--- src/rtl/vga_layer_mixer_pkg.sv ---
// Shared constants for the VGA layer mixer: 640x480@60 timing, address and
// colour widths, and the colour-bar helper used by the optional test pattern.
package vga_layer_mixer_pkg;

    localparam int H_DISP          = 640;
    localparam int H_FP            = 16;
    localparam int H_SYNC          = 96;
    localparam int H_BP            = 48;
    localparam int H_TOTAL         = H_DISP + H_FP + H_SYNC + H_BP;
    localparam int V_DISP          = 480;
    localparam int V_FP            = 10;
    localparam int V_SYNC          = 2;
    localparam int V_BP            = 33;
    localparam int V_TOTAL         = V_DISP + V_FP + V_SYNC + V_BP;
    localparam int H_DISP_LEN      = 10;
    localparam int V_DISP_LEN      = 10;
    localparam int COLOR_RGB_DEPTH = 12;

    // Counters share the address width; a 1024-wide space covers both totals.
    localparam int CNT_W      = H_DISP_LEN;
    localparam int COLOR_CH_W = COLOR_RGB_DEPTH / 3;
    localparam int TP_BARS    = 8;

    // Bar order white, yellow, cyan, green, magenta, red, blue, black:
    // each channel is on when the matching index bit is clear.
    function automatic logic [COLOR_RGB_DEPTH-1:0] bar_rgb(input logic [2:0] bar);
        logic r_s;
        logic g_s;
        logic b_s;
        r_s = ~bar[1];
        g_s = ~bar[2];
        b_s = ~bar[0];
        return {{COLOR_CH_W{r_s}}, {COLOR_CH_W{g_s}}, {COLOR_CH_W{b_s}}};
    endfunction

endpackage

--- src/rtl/vga_timing_gen.sv ---
// Horizontal/vertical pixel counters and the raw (undelayed) timing decodes:
// visible flags, active-low syncs and the frame-start marker at (0,0).
module vga_timing_gen
    import vga_layer_mixer_pkg::*;
#(
    parameter int H_DISP = 640,
    parameter int H_FP   = 16,
    parameter int H_SYNC = 96,
    parameter int H_BP   = 48,
    parameter int V_DISP = 480,
    parameter int V_FP   = 10,
    parameter int V_SYNC = 2,
    parameter int V_BP   = 33
) (
    input  logic             clk_vga,
    input  logic             rst,
    output logic [CNT_W-1:0] h_cnt,
    output logic [CNT_W-1:0] v_cnt,
    output logic             h_vis,
    output logic             v_vis,
    output logic             de_raw,
    output logic             hs_raw,
    output logic             vs_raw,
    output logic             frame_start_raw
);

    localparam logic [CNT_W-1:0] H_LAST     = CNT_W'(H_DISP + H_FP + H_SYNC + H_BP - 1);
    localparam logic [CNT_W-1:0] V_LAST     = CNT_W'(V_DISP + V_FP + V_SYNC + V_BP - 1);
    localparam logic [CNT_W-1:0] H_VIS_END  = CNT_W'(H_DISP);
    localparam logic [CNT_W-1:0] V_VIS_END  = CNT_W'(V_DISP);
    localparam logic [CNT_W-1:0] HS_START   = CNT_W'(H_DISP + H_FP);
    localparam logic [CNT_W-1:0] HS_END     = CNT_W'(H_DISP + H_FP + H_SYNC);
    localparam logic [CNT_W-1:0] VS_START   = CNT_W'(V_DISP + V_FP);
    localparam logic [CNT_W-1:0] VS_END     = CNT_W'(V_DISP + V_FP + V_SYNC);

    logic [CNT_W-1:0] h_cnt_r;
    logic [CNT_W-1:0] v_cnt_r;

    // Pixel/line counters; h and v wrap together on the last pixel of the frame.
    always_ff @(posedge clk_vga or posedge rst) begin
        if (rst) begin
            h_cnt_r <= {CNT_W{1'b0}};
            v_cnt_r <= {CNT_W{1'b0}};
        end else if (h_cnt_r == H_LAST) begin
            h_cnt_r <= {CNT_W{1'b0}};
            if (v_cnt_r == V_LAST) begin
                v_cnt_r <= {CNT_W{1'b0}};
            end else begin
                v_cnt_r <= v_cnt_r + 10'd1;
            end
        end else begin
            h_cnt_r <= h_cnt_r + 10'd1;
        end
    end

    // Raw timing decodes straight from the counter state.
    always_comb begin
        h_vis           = 1'b0;
        v_vis           = 1'b0;
        hs_raw          = 1'b1;
        vs_raw          = 1'b1;
        frame_start_raw = 1'b0;
        h_vis           = (h_cnt_r < H_VIS_END);
        v_vis           = (v_cnt_r < V_VIS_END);
        hs_raw          = ~((h_cnt_r >= HS_START) && (h_cnt_r < HS_END));
        vs_raw          = ~((v_cnt_r >= VS_START) && (v_cnt_r < VS_END));
        frame_start_raw = (h_cnt_r == {CNT_W{1'b0}}) && (v_cnt_r == {CNT_W{1'b0}});
    end

    assign h_cnt  = h_cnt_r;
    assign v_cnt  = v_cnt_r;
    assign de_raw = h_vis & v_vis;

endmodule

--- src/rtl/vga_layer_mixer.sv ---
// Frame-side VGA mixer: issues pixel requests to every layer, captures the
// layers' rgb/alpha one cycle later, composites them by fixed priority
// (layer 0 on top) over a background and drives the registered VGA pins.
// Pins lag the request stage by exactly two clocks.
// Optional build macro VGA_TEST_PATTERN_EN replaces the background with
// eight vertical colour bars selected from the delayed request column.
module vga_layer_mixer
    import vga_layer_mixer_pkg::*;
#(
    parameter int H_DISP = 640,
    parameter int H_FP   = 16,
    parameter int H_SYNC = 96,
    parameter int H_BP   = 48,
    parameter int V_DISP = 480,
    parameter int V_FP   = 10,
    parameter int V_SYNC = 2,
    parameter int V_BP   = 33,
    parameter int LAYERS = 4,
    parameter int RGB_W  = COLOR_RGB_DEPTH
) (
    input  logic                    clk_vga,
    input  logic                    rst,
    input  logic                    en_i,
    input  logic [RGB_W-1:0]        bg_rgb_i,
    input  logic [LAYERS*RGB_W-1:0] layer_rgb_i,
    input  logic [LAYERS-1:0]       layer_alpha_i,
    output logic [H_DISP_LEN-1:0]   req_x_addr_o,
    output logic [V_DISP_LEN-1:0]   req_y_addr_o,
    output logic                    v_sync_o,
    output logic                    frame_start_o,
    output logic                    vga_hs_o,
    output logic                    vga_vs_o,
    output logic                    vga_de_o,
    output logic [RGB_W-1:0]        vga_rgb_o
);

    logic [CNT_W-1:0] h_cnt_s;
    logic [CNT_W-1:0] v_cnt_s;
    logic             h_vis_s;
    logic             v_vis_s;
    logic             de_raw_s;
    logic             hs_raw_s;
    logic             vs_raw_s;
    logic             frame_start_raw_s;

    // Stage 0: request registers
    logic [H_DISP_LEN-1:0] req_x_r;
    logic [V_DISP_LEN-1:0] req_y_r;
    logic                  v_sync_r;
    logic                  frame_start_r;
    logic                  hs_s0_r;
    logic                  de_s0_r;

    // Stage 1: timing aligned with the layer read data
    logic                  de_d1_r;
    logic                  hs_d1_r;
    logic                  vs_d1_r;

    // Stage 2: pin registers
    logic                  pin_hs_r;
    logic                  pin_vs_r;
    logic                  pin_de_r;
    logic [RGB_W-1:0]      pin_rgb_r;

    logic                  layer_hit_s;
    logic [RGB_W-1:0]      layer_pick_s;
    logic [RGB_W-1:0]      bg_s;
    logic [RGB_W-1:0]      pixel_s;

    vga_timing_gen #(
        .H_DISP (H_DISP),
        .H_FP   (H_FP),
        .H_SYNC (H_SYNC),
        .H_BP   (H_BP),
        .V_DISP (V_DISP),
        .V_FP   (V_FP),
        .V_SYNC (V_SYNC),
        .V_BP   (V_BP)
    ) u_timing (
        .clk_vga         (clk_vga),
        .rst             (rst),
        .h_cnt           (h_cnt_s),
        .v_cnt           (v_cnt_s),
        .h_vis           (h_vis_s),
        .v_vis           (v_vis_s),
        .de_raw          (de_raw_s),
        .hs_raw          (hs_raw_s),
        .vs_raw          (vs_raw_s),
        .frame_start_raw (frame_start_raw_s)
    );

    // Stage 0: register the request; blanking addresses park at all-ones so
    // no layer ever matches and their BRAM counters hold.
    always_ff @(posedge clk_vga or posedge rst) begin
        if (rst) begin
            req_x_r       <= {H_DISP_LEN{1'b0}};
            req_y_r       <= {V_DISP_LEN{1'b0}};
            v_sync_r      <= 1'b1;
            frame_start_r <= 1'b0;
            hs_s0_r       <= 1'b1;
            de_s0_r       <= 1'b0;
        end else begin
            req_x_r       <= h_vis_s ? h_cnt_s : {H_DISP_LEN{1'b1}};
            req_y_r       <= v_vis_s ? v_cnt_s : {V_DISP_LEN{1'b1}};
            v_sync_r      <= vs_raw_s;
            frame_start_r <= frame_start_raw_s;
            hs_s0_r       <= hs_raw_s;
            de_s0_r       <= de_raw_s;
        end
    end

    // Stage 1: delay timing by the layers' one-cycle read latency.
    always_ff @(posedge clk_vga or posedge rst) begin
        if (rst) begin
            de_d1_r <= 1'b0;
            hs_d1_r <= 1'b1;
            vs_d1_r <= 1'b1;
        end else begin
            de_d1_r <= de_s0_r;
            hs_d1_r <= hs_s0_r;
            vs_d1_r <= v_sync_r;
        end
    end

    // Priority pick: walk from the lowest-priority layer up so layer 0 wins.
    always_comb begin
        layer_hit_s  = 1'b0;
        layer_pick_s = {RGB_W{1'b0}};
        for (int k = LAYERS - 1; k >= 0; k--) begin
            layer_pick_s = layer_alpha_i[k] ? layer_rgb_i[k*RGB_W +: RGB_W] : layer_pick_s;
            layer_hit_s  = layer_hit_s | layer_alpha_i[k];
        end
    end

`ifdef VGA_TEST_PATTERN_EN
    localparam int BAR_W = H_DISP / TP_BARS;

    logic [H_DISP_LEN-1:0] x_d1_r;
    logic [2:0]            bar_idx_s;

    // Delayed column so the bar lines up with the layer data of the same pixel.
    always_ff @(posedge clk_vga or posedge rst) begin
        if (rst) begin
            x_d1_r <= {H_DISP_LEN{1'b0}};
        end else begin
            x_d1_r <= req_x_r;
        end
    end

    // Bar index by threshold compare, avoiding a divider.
    always_comb begin
        bar_idx_s = 3'd0;
        for (int i = 1; i < TP_BARS; i++) begin
            bar_idx_s = (x_d1_r >= H_DISP_LEN'(i * BAR_W)) ? 3'(i) : bar_idx_s;
        end
        bg_s = RGB_W'(bar_rgb(bar_idx_s));
    end
`else
    assign bg_s = bg_rgb_i;
`endif

    // Final colour: blank outside the visible area or while display is off.
    always_comb begin
        pixel_s = {RGB_W{1'b0}};
        if (de_d1_r && en_i) begin
            pixel_s = layer_hit_s ? layer_pick_s : bg_s;
        end else begin
            pixel_s = {RGB_W{1'b0}};
        end
    end

    // Stage 2: pin registers; syncs travel with the colour they belong to.
    always_ff @(posedge clk_vga or posedge rst) begin
        if (rst) begin
            pin_hs_r  <= 1'b1;
            pin_vs_r  <= 1'b1;
            pin_de_r  <= 1'b0;
            pin_rgb_r <= {RGB_W{1'b0}};
        end else begin
            pin_hs_r  <= hs_d1_r;
            pin_vs_r  <= vs_d1_r;
            pin_de_r  <= de_d1_r;
            pin_rgb_r <= pixel_s;
        end
    end

    assign req_x_addr_o  = req_x_r;
    assign req_y_addr_o  = req_y_r;
    assign v_sync_o      = v_sync_r;
    assign frame_start_o = frame_start_r;
    assign vga_hs_o      = pin_hs_r;
    assign vga_vs_o      = pin_vs_r;
    assign vga_de_o      = pin_de_r;
    assign vga_rgb_o     = pin_rgb_r;

endmodule

--- config.mk ---
export PLATFORM = ihp-sg13g2
export DESIGN_NAME = vga_layer_mixer
export DESIGN_NICKNAME = d
export VERILOG_FILES = /design/src/rtl/vga_layer_mixer_pkg.sv /design/src/rtl/vga_timing_gen.sv /design/src/rtl/vga_layer_mixer.sv
export SDC_FILE = /design/constraint.sdc
export NUM_CORES = 1
export LEC_CHECK = 0
export ABC_CLOCK_PERIOD_IN_PS = 2050
export BUFFER_PORTS_ARGS = -buffer_cell sg13g2_buf_2
export CAP_MARGIN = 5
export CELL_PAD_IN_SITES_DETAIL_PLACEMENT = 1
export CELL_PAD_IN_SITES_GLOBAL_PLACEMENT = 1
export CORE_ASPECT_RATIO = 0.6
export CORE_MARGIN = 18
export CORE_UTILIZATION = 41
export CTS_BUF_LIST = sg13g2_buf_16
export DETAILED_ROUTE_END_ITERATION = 16
export GPL_ROUTABILITY_DRIVEN = 0
export GPL_TIMING_DRIVEN = 0
export PLACE_DENSITY_LB_ADDON = 0.1
export SYNTH_ARGS = -nofsm -noshare
export SYNTH_HDL_FRONTEND = slang
export SYNTH_HIERARCHICAL = 1
export SYNTH_SLANG_ARGS = --single-unit
--- constraint.sdc ---
create_clock -name clk_vga -period 2.05 [get_ports clk_vga]
set_clock_uncertainty 0.1 [all_clocks]
set_input_delay 0.615 -clock clk_vga [delete_from_list [all_inputs] [get_ports clk_vga]]
set_output_delay 0.615 -clock clk_vga [all_outputs]
set_load 0.02 [all_outputs]
; ---- After elaboration in Yosys (flattened, before gate mapping)
; Cells that the tools add are included.
[totals]
input_bits = 67
output_inout_bits = 37
reg_bits = 62
elab_cells = 47
[op_classes]
bitwise = 6
muxes = 10
n_lt_le_gt_ge = 6
add_sub_neg = 2
eq_ne = 2
reduce_logical = 6
[op_table]
columns = cell, n
row1 = 12-bit 2-to-1 mux, 6
row2 = 10-bit 2-to-1 mux, 4
row3 = 10-bit by 1-bit adder with 10-bit output (second input constant), 2
row4 = 10-bit == test (second input constant), 2
row5 = 10-bit logical NOT, 2
row6 = 10-bit less-than comparator (second input constant), 2
row7 = 10-bit by 9-bit less-than comparator with 1-bit output (second input constant), 2
row8 = 10-bit >= comparator (second input constant), 1
row9 = 10-bit by 9-bit >= comparator with 1-bit output (second input constant), 1
row10 = 1-bit logical AND, 4
row11 = 1-bit OR, 3
row12 = 1-bit NOT, 2
row13 = 1-bit bitwise AND, 1

; ---- Longest topological paths before layout
; Gate-level depths: netlist of run 1.
[depth]
depth_word = 6
mapped_depth = 5
ltp_nobuf = 4

; ---- Hierarchy
; The synthesis of run 1 kept the hierarchy.
[by_module_without_submodules]
columns = module, seq_area_each_um2, instances, area_each_um2, cells_per_inst
row1 = vga_layer_mixer, 2057.5, 1, 3614.3, 182
row2 = vga_timing_gen, 979.8, 1, 1905.1, 112

; ---- Worst setup path before layout of run 1
; No wires, ideal clock.
[synth_timing]
path_type = input port to flip-flop
start = input layer_alpha_i[0]
end = register pin_rgb_r[10], in the netlist vga_rgb_o[10]
required_ps = 1834
setup_time_ps = 116
path_stages = 5
path_buffers = 2
t_arrival_ps = 1096
setup_slack_ps = 738
path_cell_list = nand3b_1 -> buf_4 -> buf_16 -> nor4_2 -> or3_1
[synth_between]
elab_chain_len = 3
elab_cells_between_ends = 4
cone_classes = 3 x mux / 1 x bitwise
[synth_rtl]
columns = element, line_no
row1 = from (decl), vga_layer_mixer.sv:26  ; input logic [LAYERS-1:0] layer_alpha_i,
row2 = 12-bit 2-to-1 mux or 1-bit OR (tied branches), "vga_layer_mixer.sv:130, vga_layer_mixer.sv:131"
row3 = 12-bit 2-to-1 mux *, vga_layer_mixer.sv:166  ; pixel_s = layer_hit_s ? layer_pick_s : bg_s;
row4 = 12-bit 2-to-1 mux *, vga_layer_mixer.sv:165  ; if (de_d1_r && en_i) begin
row5 = via pixel_s[10], vga_layer_mixer.sv:68  ; logic [RGB_W-1:0] pixel_s;
row6 = to (signal assigned), vga_layer_mixer.sv:178  ; pin_rgb_r <= {RGB_W{1'b0}};
row7 = to (signal assigned), vga_layer_mixer.sv:183  ; pin_rgb_r <= pixel_s;
row8 = to (decl), vga_layer_mixer.sv:63  ; logic [RGB_W-1:0] pin_rgb_r;
; Mark *: on every way through the listed nets, which the timed path passes. The rest lies on a longest branch.
; A chain may end at the register's enable or synchronous reset.

; ---- Final worst setup path of run 1
[layout_timing]
start = input layer_alpha_i[0]
end = register pin_rgb_r[0], in the netlist vga_rgb_o[0]
; The elaborated chain is that of the path after synthesis.

==> results of run 1 <==
## per-layer routing
metal | global-route usage, % | wire, um | vias up
Metal5 | 0 | 0 | -
Metal4 | 0 | 102 | 0
Metal3 | 13.2 | 6070 | 21
Metal2 | 19.4 | 7230 | 1178
Metal1 | - | - | 1361
## cells in the final DEF (no fill, tap or decap)
master / synthesis / final
nand2b_1: 20 / 20
nor3_1: 5 / 5
buf_2: 4 / 105
o21ai_1: 7 / 7
nand2_1: 11 / 11
nand3_1: 11 / 11
nor4_1: 5 / 5
a221oi_1: 13 / 13
and2_1: 16 / 16
or2_1: 2 / 2
a21oi_1: 16 / 16
nand4_1: 6 / 6
or4_1: 2 / 2
inv_1: 38 / 40
buf_16: 1 / 18
mux2_1: 1 / 1
or3_1: 13 / 13
buf_1: 4 / 31
buf_8: 4 / 4
and4_1: 3 / 3
nand3b_1: 14 / 14
xnor2_1: 9 / 9
a22oi_1: 1 / 1
and3_1: 3 / 3
nor4_2: 11 / 11
xor2_1: 3 / 3
dfrbpq_1: 62 / 62
buf_4: 3 / 3
nor2_1: 6 / 6
## layout make-up
class	instances	area [um2]
buffer	16	249
clock buffer	17	771
clock inverter	2	10.9
fill	830	5560
inverter	38	207
multi-input combinational	178	2030
sequential	62	3040
timing repair buffer	128	1110
## registers in the layout, summed over array words and instances (netlist names)
signal and flops:
vga_rgb_o 12, req_x_addr_o 10, req_y_addr_o 10, u_timing/h_cnt 10, u_timing/v_cnt 10, de_d1_r 1
de_s0_r 1, frame_start_o 1, hs_d1_r 1, hs_s0_r 1, v_sync_o 1, vga_de_o 1
vga_hs_o 1, vga_vs_o 1, vs_d1_r 1
## stage by stage
step | cell area [um2] | hold WS [ps]
5_1_grt | 7410 | 60.5
3_3_place_gp | 6440 | 84.1
6_report | 7410 | 83.9
3_5_place_dp | 6630 | 84.8
4_1_cts | 7410 | 83.4
2_1_floorplan | 5520 | 83.6
## final timing paths
path / startpoint / to / cells after the start
worst min register to register: hs_s0_r / hs_d1_r / 0
min in group asynchronous: rst / vga_rgb_o[7] / 3
worst min-delay path: hs_s0_r / hs_d1_r / 0
worst max register to register: u_timing/h_cnt[5] / u_timing/v_cnt[6] / 7
worst max-delay path: layer_alpha_i[0] / vga_rgb_o[0] / 7
max in group asynchronous: rst / vga_rgb_o[5] / 5
## power breakdown
part           switching [mW]  total (mW)  internal (mW)
combinational          0.0889       0.173         0.0840
sequential            0.00276        1.64           1.64
clock                   0.437        1.63           1.20
total                   0.529        3.45           2.92
## kinds of logic (layout without fill, tap and decap cells)
| family | Yosys count | count (layout) | share of synthesized area (%) |
|---|---|---|---|
| buffers and inverters | 54 | 201 | 8.25 |
| xor gates and xnor gates | 12 | 12 | 3.16 |
| DFF | 62 | 62 | 55.0 |
| muxes | 1 | 1 | 0.329 |
| AOI/OAI and AO/OA | 37 | 37 | 7.40 |
| and+or+nand+nor | 128 | 128 | 25.8 |
==> flow_metrics.tcl, run 1 <==
set metrics [dict create \
    placement.setup.worst_slack_ps 316 \
    detail_route.vias_per_cell 5.80 \
    rsz0062_at_grt "no" \
    timing.final.crit_period_ps 1520 \
    fin_cells 441 \
    cell_taking_the_most_area_after_synthesis "dfrbpq_1" \
    post_drt_wl_per_cell_um 30.4 \
    detailroute.via_count 2560 \
    max-clock-path-buffers 2 \
    total_power_mw 3.45 \
    count_of_cell_types_in_the_netlist 29 \
    area.growth.synth_to_final_pct 34.3 \
    post_route_cells_drive_above_1_share_pct 32.0 \
    worst_setup_hold_path_clk_slew_ps 20 \
    floorplan.initialDensity_pct 42.5 \
    endpoint_kind "flop" \
    antenna-diode-count 0 \
    timing.reg2reg.setup_slack_ps 590 \
    dp_hpwl_um 10400 \
    critical_path.top_delay_family "buffers and inverters" \
    crit_type "input port to flop" \
    fin_nets 508 \
    synth.top_cells.by_area "dfrbpq_1, nor4_2, inv_1" \
    post_synthesis_net_count 361 \
    drv.max_cap_violation_count 0 \
    grtUsageTotal_pct 7.98 \
    postCtsSetupBuffers 0 \
    netlist.area_leader.share_pct 55.0 \
    postLayoutCoreUtil_pct 57.1 \
    fin_ws_ps 530 \
    worstSetupStartpointType "input port" \
    tapCellCount 0 \
    ctsRootBufferMaster "buf_16" \
    maximum_number_of_pins_on_one_net_before_global_route_repair 17 \
    failed_checks "fanout limit" \
    cts-buffers-inserted 17 \
    synth-main-ff-cell "dfrbpq_1" \
    vdd.ir_drop.worst_v 0.0119 \
    chipWidth_um 186 \
    drv_fanout 1 \
    ys.warnings.count 4 \
    ys_seq_elements 62 \
    overall_die_area_um2 23400 \
    globalRoute.totalOverflow 0 \
    post_cts.resized_instances 0 \
    power.leakage_nw 364 \
    path_cells "buf_2, nand3b_1, buf_4, buf_16, buf_1, a221oi_1, or3_1" \
    syn-mean-instance-area_um2 18.8 \
    timing.hold.worst.class "flop to flop" \
    cp_slowest_cell "buf_1" \
    timing.critical_path.fanout_max 8 \
    antenna_found_initial 0 \
    hold_violations 0 \
    numPortBuffers 101 \
    core_um2 13000 \
    setup-tns-final_ps 0 \
    tightest_slew_ps 316 \
    cts.sinks 62 \
    synth.top_cells.by_count "dfrbpq_1, inv_1, nand2b_1, a21oi_1, and2_1" \
    post_synth_inst_count 294 \
    timing.fmax_ghz 0.658 \
    worstPathArrival_ps 1520 \
    placement_rows 23 \
    numPlacedInstances 422 \
    slew_headroom_pct 87.4 \
    detailedRoute.firstIterationViolations 147 \
    first_global_vias 2851 \
    cellPowerDensity_nw_per_um2 465 \
    result_of_the_run "finished, violations left" \
    synth.most_common_cell "dfrbpq_1" \
    ctsHtreeMaxLevel 4 \
    tritoncts "done" \
    floorplan.die.height_um 126 \
    critPathBufInv 4 \
    mappedNetlistArea_um2 5520 \
    residual_drc 0 \
    cts_hold_buffers_added 0 \
    final_max_slew_viol_count 0 \
    grt_first_pass_wirelength_um 20600 \
    seq_area_frac_synth_pct 55.0 \
    final_min_period_over_clock_period_pct 74.1 \
    finalSetupViolCount 0 \
    antenna_violating_nets_post_route 0 \
    slowest_delay_ps 210 \
    worstPathRequired_ps 2050 \
    dr.pass1.iters 4 \
    floorplan.io_pins 104 \
    worst_skew_late_latency_ps 210 \
    postRouteWirelength_um 13400 \
]
No activity file was read; power rests on OpenSTA's default activity.
==> run 2: changes to the inputs <==
ABC_CLOCK_PERIOD_IN_PS = 1280   (was 2050)
CORE_UTILIZATION = 37   (was 41)
clock period = 1.28 ns   (was 2.05 ns; I/O delays follow)
==> run 2 against run 1 <==
Compared with the run above: the flow finishes with violations (fanout limit, setup timing); total power up 60%; critical path depth unchanged; clock power grew 60%; routed wire length up 3.0%; first-iteration DRC count is 31% lower; sequential cell count did not move; critical endpoint is now u_timing/v_cnt[9]; largest power group unchanged.
==> flow_metrics.tcl, run 2 (same netlist as run 1, synthesis figures left out) <==
set metrics [dict create \
    dr_wl_metal3_um 6380 \
    drv.max_cap_violation_count 0 \
    min_delay_path_depth 0 \
    numPlacedInstances 423 \
    endpoint_kind "flop" \
    largest_reg_flops 12 \
    r2r_cells 7 \
    worstSetupStartpointType "flop" \
    dr.pass1.iters 4 \
    min_to "hs_d1_r" \
    hold_slack_ps 83.7 \
    share_comb_of_total_power_pct 5.0 \
    ctsHtreeMaxLevel 4 \
    result_of_the_run "finished, violations left" \
    slew_headroom_pct 88.5 \
    total_power_mw 5.52 \
    floorplan.die.height_um 131 \
    final_max_slew_viol_count 0 \
    globalRoute.totalOverflow 0 \
    grt_first_pass_wirelength_um 20700 \
    clock_power_share_pct 47.3 \
    p_seq_share_pct 47.7 \
    maximum_number_of_pins_on_one_net_before_global_route_repair 17 \
    first_global_vias 2920 \
    rsz0062_at_grt "yes" \
    wl_metal2_um 7240 \
    cts.sinks 62 \
    timing.critical_path.fanout_max 6 \
    placement_rows 24 \
    postRouteWirelength_um 13800 \
    floorplan.io_pins 104 \
    timing.hold.worst.class "flop to flop" \
    setup-tns-final_ps -18.7 \
    tightest_slew_ps 288 \
    worst_skew_late_latency_ps 210 \
    postLayoutCoreUtil_pct 53.7 \
    internal_power_mw 4.68 \
    chipWidth_um 194 \
    post_drt_wl_per_cell_um 30.0 \
    timing.fmax_ghz 0.770 \
    placed_cell_area_um2 6640 \
    worstPathRequired_ps 1270 \
    dr_wl_metal4_um 181 \
    crit_type "flop to flop" \
    final_min_period_over_clock_period_pct 101 \
    switching_share_pct 15.2 \
    fin_ws_ps -18.7 \
    detailedRoute.firstIterationViolations 102 \
    area.growth.synth_to_final_pct 38.5 \
    residual_drc 0 \
    ctsRootBufferMaster "buf_16" \
    design_area_um2 7650 \
    antenna_found_initial 0 \
    hold_violations 0 \
    finalSetupViolCount 1 \
    reported_net_switching_power_uw 840 \
    most-common-layout-cells "buf_2, dfrbpq_1, buf_1, inv_1, nand2b_1" \
    r2r_start "u_timing/h_cnt[7]" \
    grtUsageTotal_pct 7.38 \
    failed_checks "fanout limit, setup timing" \
    vdd.ir_drop.worst_v 0.00878 \
    numPortBuffers 101 \
    tapCellCount 0 \
    worst_setup_hold_path_clk_slew_ps 20 \
    fin_cells 460 \
    cts-buffers-inserted 17 \
    post_route_cells_drive_above_1_share_pct 35.2 \
    floorplan.initialDensity_pct 38.8 \
    core_um2 14200 \
    detail_route.vias_per_cell 5.73 \
    worstPathArrival_ps 1290 \
    hold_start "hs_s0_r" \
    placement.setup.worst_slack_ps -199 \
    cts_hold_buffers_added 0 \
    cellPowerDensity_nw_per_um2 722 \
    rr_endpoint "u_timing/v_cnt[9]" \
    overall_die_area_um2 25300 \
    layout.cells.most_common "buf_2" \
    max-clock-path-buffers 2 \
    detailroute.via_count 2634 \
    timing.reg2reg.setup_slack_ps -20 \
    fin_nets 527 \
    timing.final.crit_period_ps 1300 \
    power.leakage_nw 430 \
    tritoncts "done" \
    antenna_violating_nets_post_route 0 \
    dp_hpwl_um 10500 \
    antenna-diode-count 0 \
    drv_fanout 1 \
]
==> run 2: layout make-up <==
| type | count | area (um2) |
|---|---|---|
| Buffer | 15 | 241 |
| Clock buffer | 17 | 771 |
| Clock inverter | 2 | 10.9 |
| Fill cell | 933 | 6590 |
| Inverter | 38 | 209 |
| Multi-Input combinational cell | 178 | 2050 |
| Sequential cell | 62 | 3050 |
| Timing Repair Buffer | 148 | 1310 |
==> run 2: critical path: stages, from the launching register on <==
cell and delay, ps:
dfrbpq_2 190, buf_8 80, nand3b_1 170, buf_2 130
or4_1 290, buf_1 120, nor2_2 60, a22oi_1 50
==> run 2: per-layer routing <==
metal   vias up  GRT usage, %  part of all wire [%]
Metal5        -             0                     0
Metal2     1214          17.1                    52
Metal4        0             0                   1.3
Metal1     1401             -                     -
Metal3       19          12.8                    46
==> run 2: worst max path at each step <==
stage / end / cells after the start / from
4_1_cts: req_x_addr_o[6] / 5 / rst
3_5_place_dp: vga_rgb_o[10] / 5 / rst
3_3_place_gp: u_timing/v_cnt[8] / 4 / u_timing/h_cnt[0]
5_1_grt: u_timing/v_cnt[2] / 6 / u_timing/h_cnt[7]
6_report: u_timing/v_cnt[9] / 7 / u_timing/h_cnt[7]
2_1_floorplan: u_timing/v_cnt[8] / 4 / u_timing/h_cnt[1]
==> run 2: power groups by stage <==
| stage | Combinational (mW) | Sequential, mW | Clock (mW) |
|---|---|---|---|
| after detailed placement | 0.278 | 2.65 | 0 |
| final | 0.277 | 2.63 | 2.61 |
| after global placement | 0.261 | 2.65 | 0 |
| after global routing | 0.304 | 2.63 | 2.74 |
| after CTS | 0.280 | 2.63 | 2.65 |
| after floorplan | 0.121 | 2.67 | 0 |
==> run 2: what timing repair did <==
action                     CTS  global route
setup buffers                7            12
setup endpoints to repair    9            30
pin swaps                    4             9
resized for setup            5            20
==> run 3: changes to the inputs <==
BUFFER_PORTS_ARGS = -buffer_cell sg13g2_buf_4   (was -buffer_cell sg13g2_buf_2)
==> run 3 against run 2 <==
Compared with the run above: non-clock buffer count up 6; the flow finishes with violations (fanout limit); design area up 7.4%; sequential power barely moved; worst setup slack improved by 57 ps; die area is the same; cell count up 1.3%; total power is 1.1% higher; largest power group unchanged.
==> flow_metrics.tcl, run 3 (same netlist as run 1, synthesis figures left out) <==
set metrics [dict create \
    most-common-layout-cells "buf_4, dfrbpq_1, buf_1, inv_1, nand2b_1" \
    post_drt_wl_per_cell_um 29.8 \
    crit_type "flop to flop" \
    largest_reg_flops 12 \
    layout.cells.most_common "buf_4" \
    residual_drc 0 \
    slew_headroom_pct 88.3 \
    timing.fmax_ghz 0.805 \
    timing.final.crit_period_ps 1240 \
    hold_violations 0 \
    drv_fanout 1 \
    multi_input_area_um2 2030 \
    max-clock-path-buffers 2 \
    drv.max_cap_violation_count 0 \
    ctsHtreeMaxLevel 4 \
    tightest_slew_ps 294 \
    tapCellCount 0 \
    grt_first_pass_wirelength_um 20600 \
    endpoint_kind "flop" \
    worstPathRequired_ps 1270 \
    vdd.ir_drop.worst_v 0.00892 \
    fin_nets 533 \
    ff_latch_area_um2 3050 \
    numPlacedInstances 423 \
    final_max_slew_viol_count 0 \
    timing.critical_path.fanout_max 5 \
    cellPowerDensity_nw_per_um2 679 \
    tritoncts "done" \
    cts.sinks 62 \
    detailedRoute.firstIterationViolations 159 \
    failed_checks "fanout limit" \
    post_route_cells_drive_above_1_share_pct 33.7 \
    postLayoutCoreUtil_pct 57.7 \
    overall_die_area_um2 25300 \
    total_power_mw 5.58 \
    postRouteWirelength_um 13900 \
    maximum_number_of_pins_on_one_net_before_global_route_repair 17 \
    final_min_period_over_clock_period_pct 97.0 \
    antenna-diode-count 0 \
    worstPathArrival_ps 1230 \
    worst_skew_late_latency_ps 210 \
    fin_cells 466 \
    floorplan.io_pins 104 \
    worstSetupStartpointType "flop" \
    floorplan.die.height_um 131 \
    rsz0062_at_grt "yes" \
    numPortBuffers 101 \
    power.leakage_nw 410 \
    worst_setup_hold_path_clk_slew_ps 20 \
    floorplan.initialDensity_pct 38.8 \
    antenna_found_initial 0 \
    detail_route.vias_per_cell 5.64 \
    antenna_violating_nets_post_route 0 \
    detailroute.via_count 2629 \
    ctsRootBufferMaster "buf_16" \
    first_global_vias 2911 \
    placement_rows 24 \
    grtUsageTotal_pct 7.44 \
    dr.pass1.iters 4 \
    finalSetupViolCount 0 \
    core_um2 14200 \
    number_of_filler_instances_in_the_final_layout 885 \
    globalRoute.totalOverflow 0 \
    chipWidth_um 194 \
    result_of_the_run "finished, violations left" \
    cts_hold_buffers_added 0 \
    dp_hpwl_um 10600 \
    cts-buffers-inserted 17 \
    area.growth.synth_to_final_pct 48.8 \
    timing.hold.worst.class "flop to flop" \
]
run 3: path summary, 6_finish.rpt:
check,startpoint,end,slack (ps),cells past startpoint
min reg2reg,hs_s0_r,hs_d1_r,90,0
min,hs_s0_r,hs_d1_r,90,0
max reg2reg,u_timing/h_cnt[7],u_timing/v_cnt[9],40,7
min in group asynchronous,rst,u_timing/v_cnt[8],480,3
max,u_timing/h_cnt[7],u_timing/v_cnt[9],40,7
max in group asynchronous,rst,req_x_addr_o[9],90,5
run 3: metal layers:
metal	global-route usage, %	wire length [um]	part of all wire (%)	vias up
Metal5	0	0	0	-
Metal4	0	26	0.19	0
Metal3	12.8	6400	46	8
Metal2	17.4	7450	54	1216
Metal1	-	-	-	1405
run 3: through the flow:
stage / instance area, um2 / hold WS (ps) / setup slack [ps] / setup TNS (ps)
2_1_floorplan: 5520 / 83.6 / 37.7 / 0
3_3_place_gp: 6990 / 84.6 / -177 / -1130
3_5_place_dp: 7190 / 85.0 / -182 / -3300
4_1_cts: 8010 / 75.2 / 2.48 / 0
5_1_grt: 8210 / 85.7 / -22.3 / -71.5
6_report: 8210 / 88.4 / 37.9 / 0
run 3: what timing repair did:
action | CTS | global route
setup buffers | 4 | 21
endpoints found under the setup margin | 7 | 16
resized for setup | 6 | 13
pin swaps | 2 | 7
run 3: power breakdown:
part           total [mW]  switching [mW]  internal, mW
Clock                2.61           0.700          1.91
Sequential           2.63         0.00558          2.63
Combinational       0.332           0.142         0.190
run 3: final cells by class:
cell class / instances / area share, %
clock buffers: 17 / 9.39
inverters: 38 / 2.54
plain buffers: 15 / 2.94
multi-input cells: 178 / 24.7
flip-flops and latches: 62 / 37.1
repair buffers: 154 / 23.2
clock inverters: 2 / 0.133
run 3: critical path: stages, from the launching register on:
cell	delay, ps
dfrbpq_2	190
buf_8	80
nand3b_1	140
buf_2	120
or4_1	280
buf_1	100
nor2_1	60
a22oi_1	60
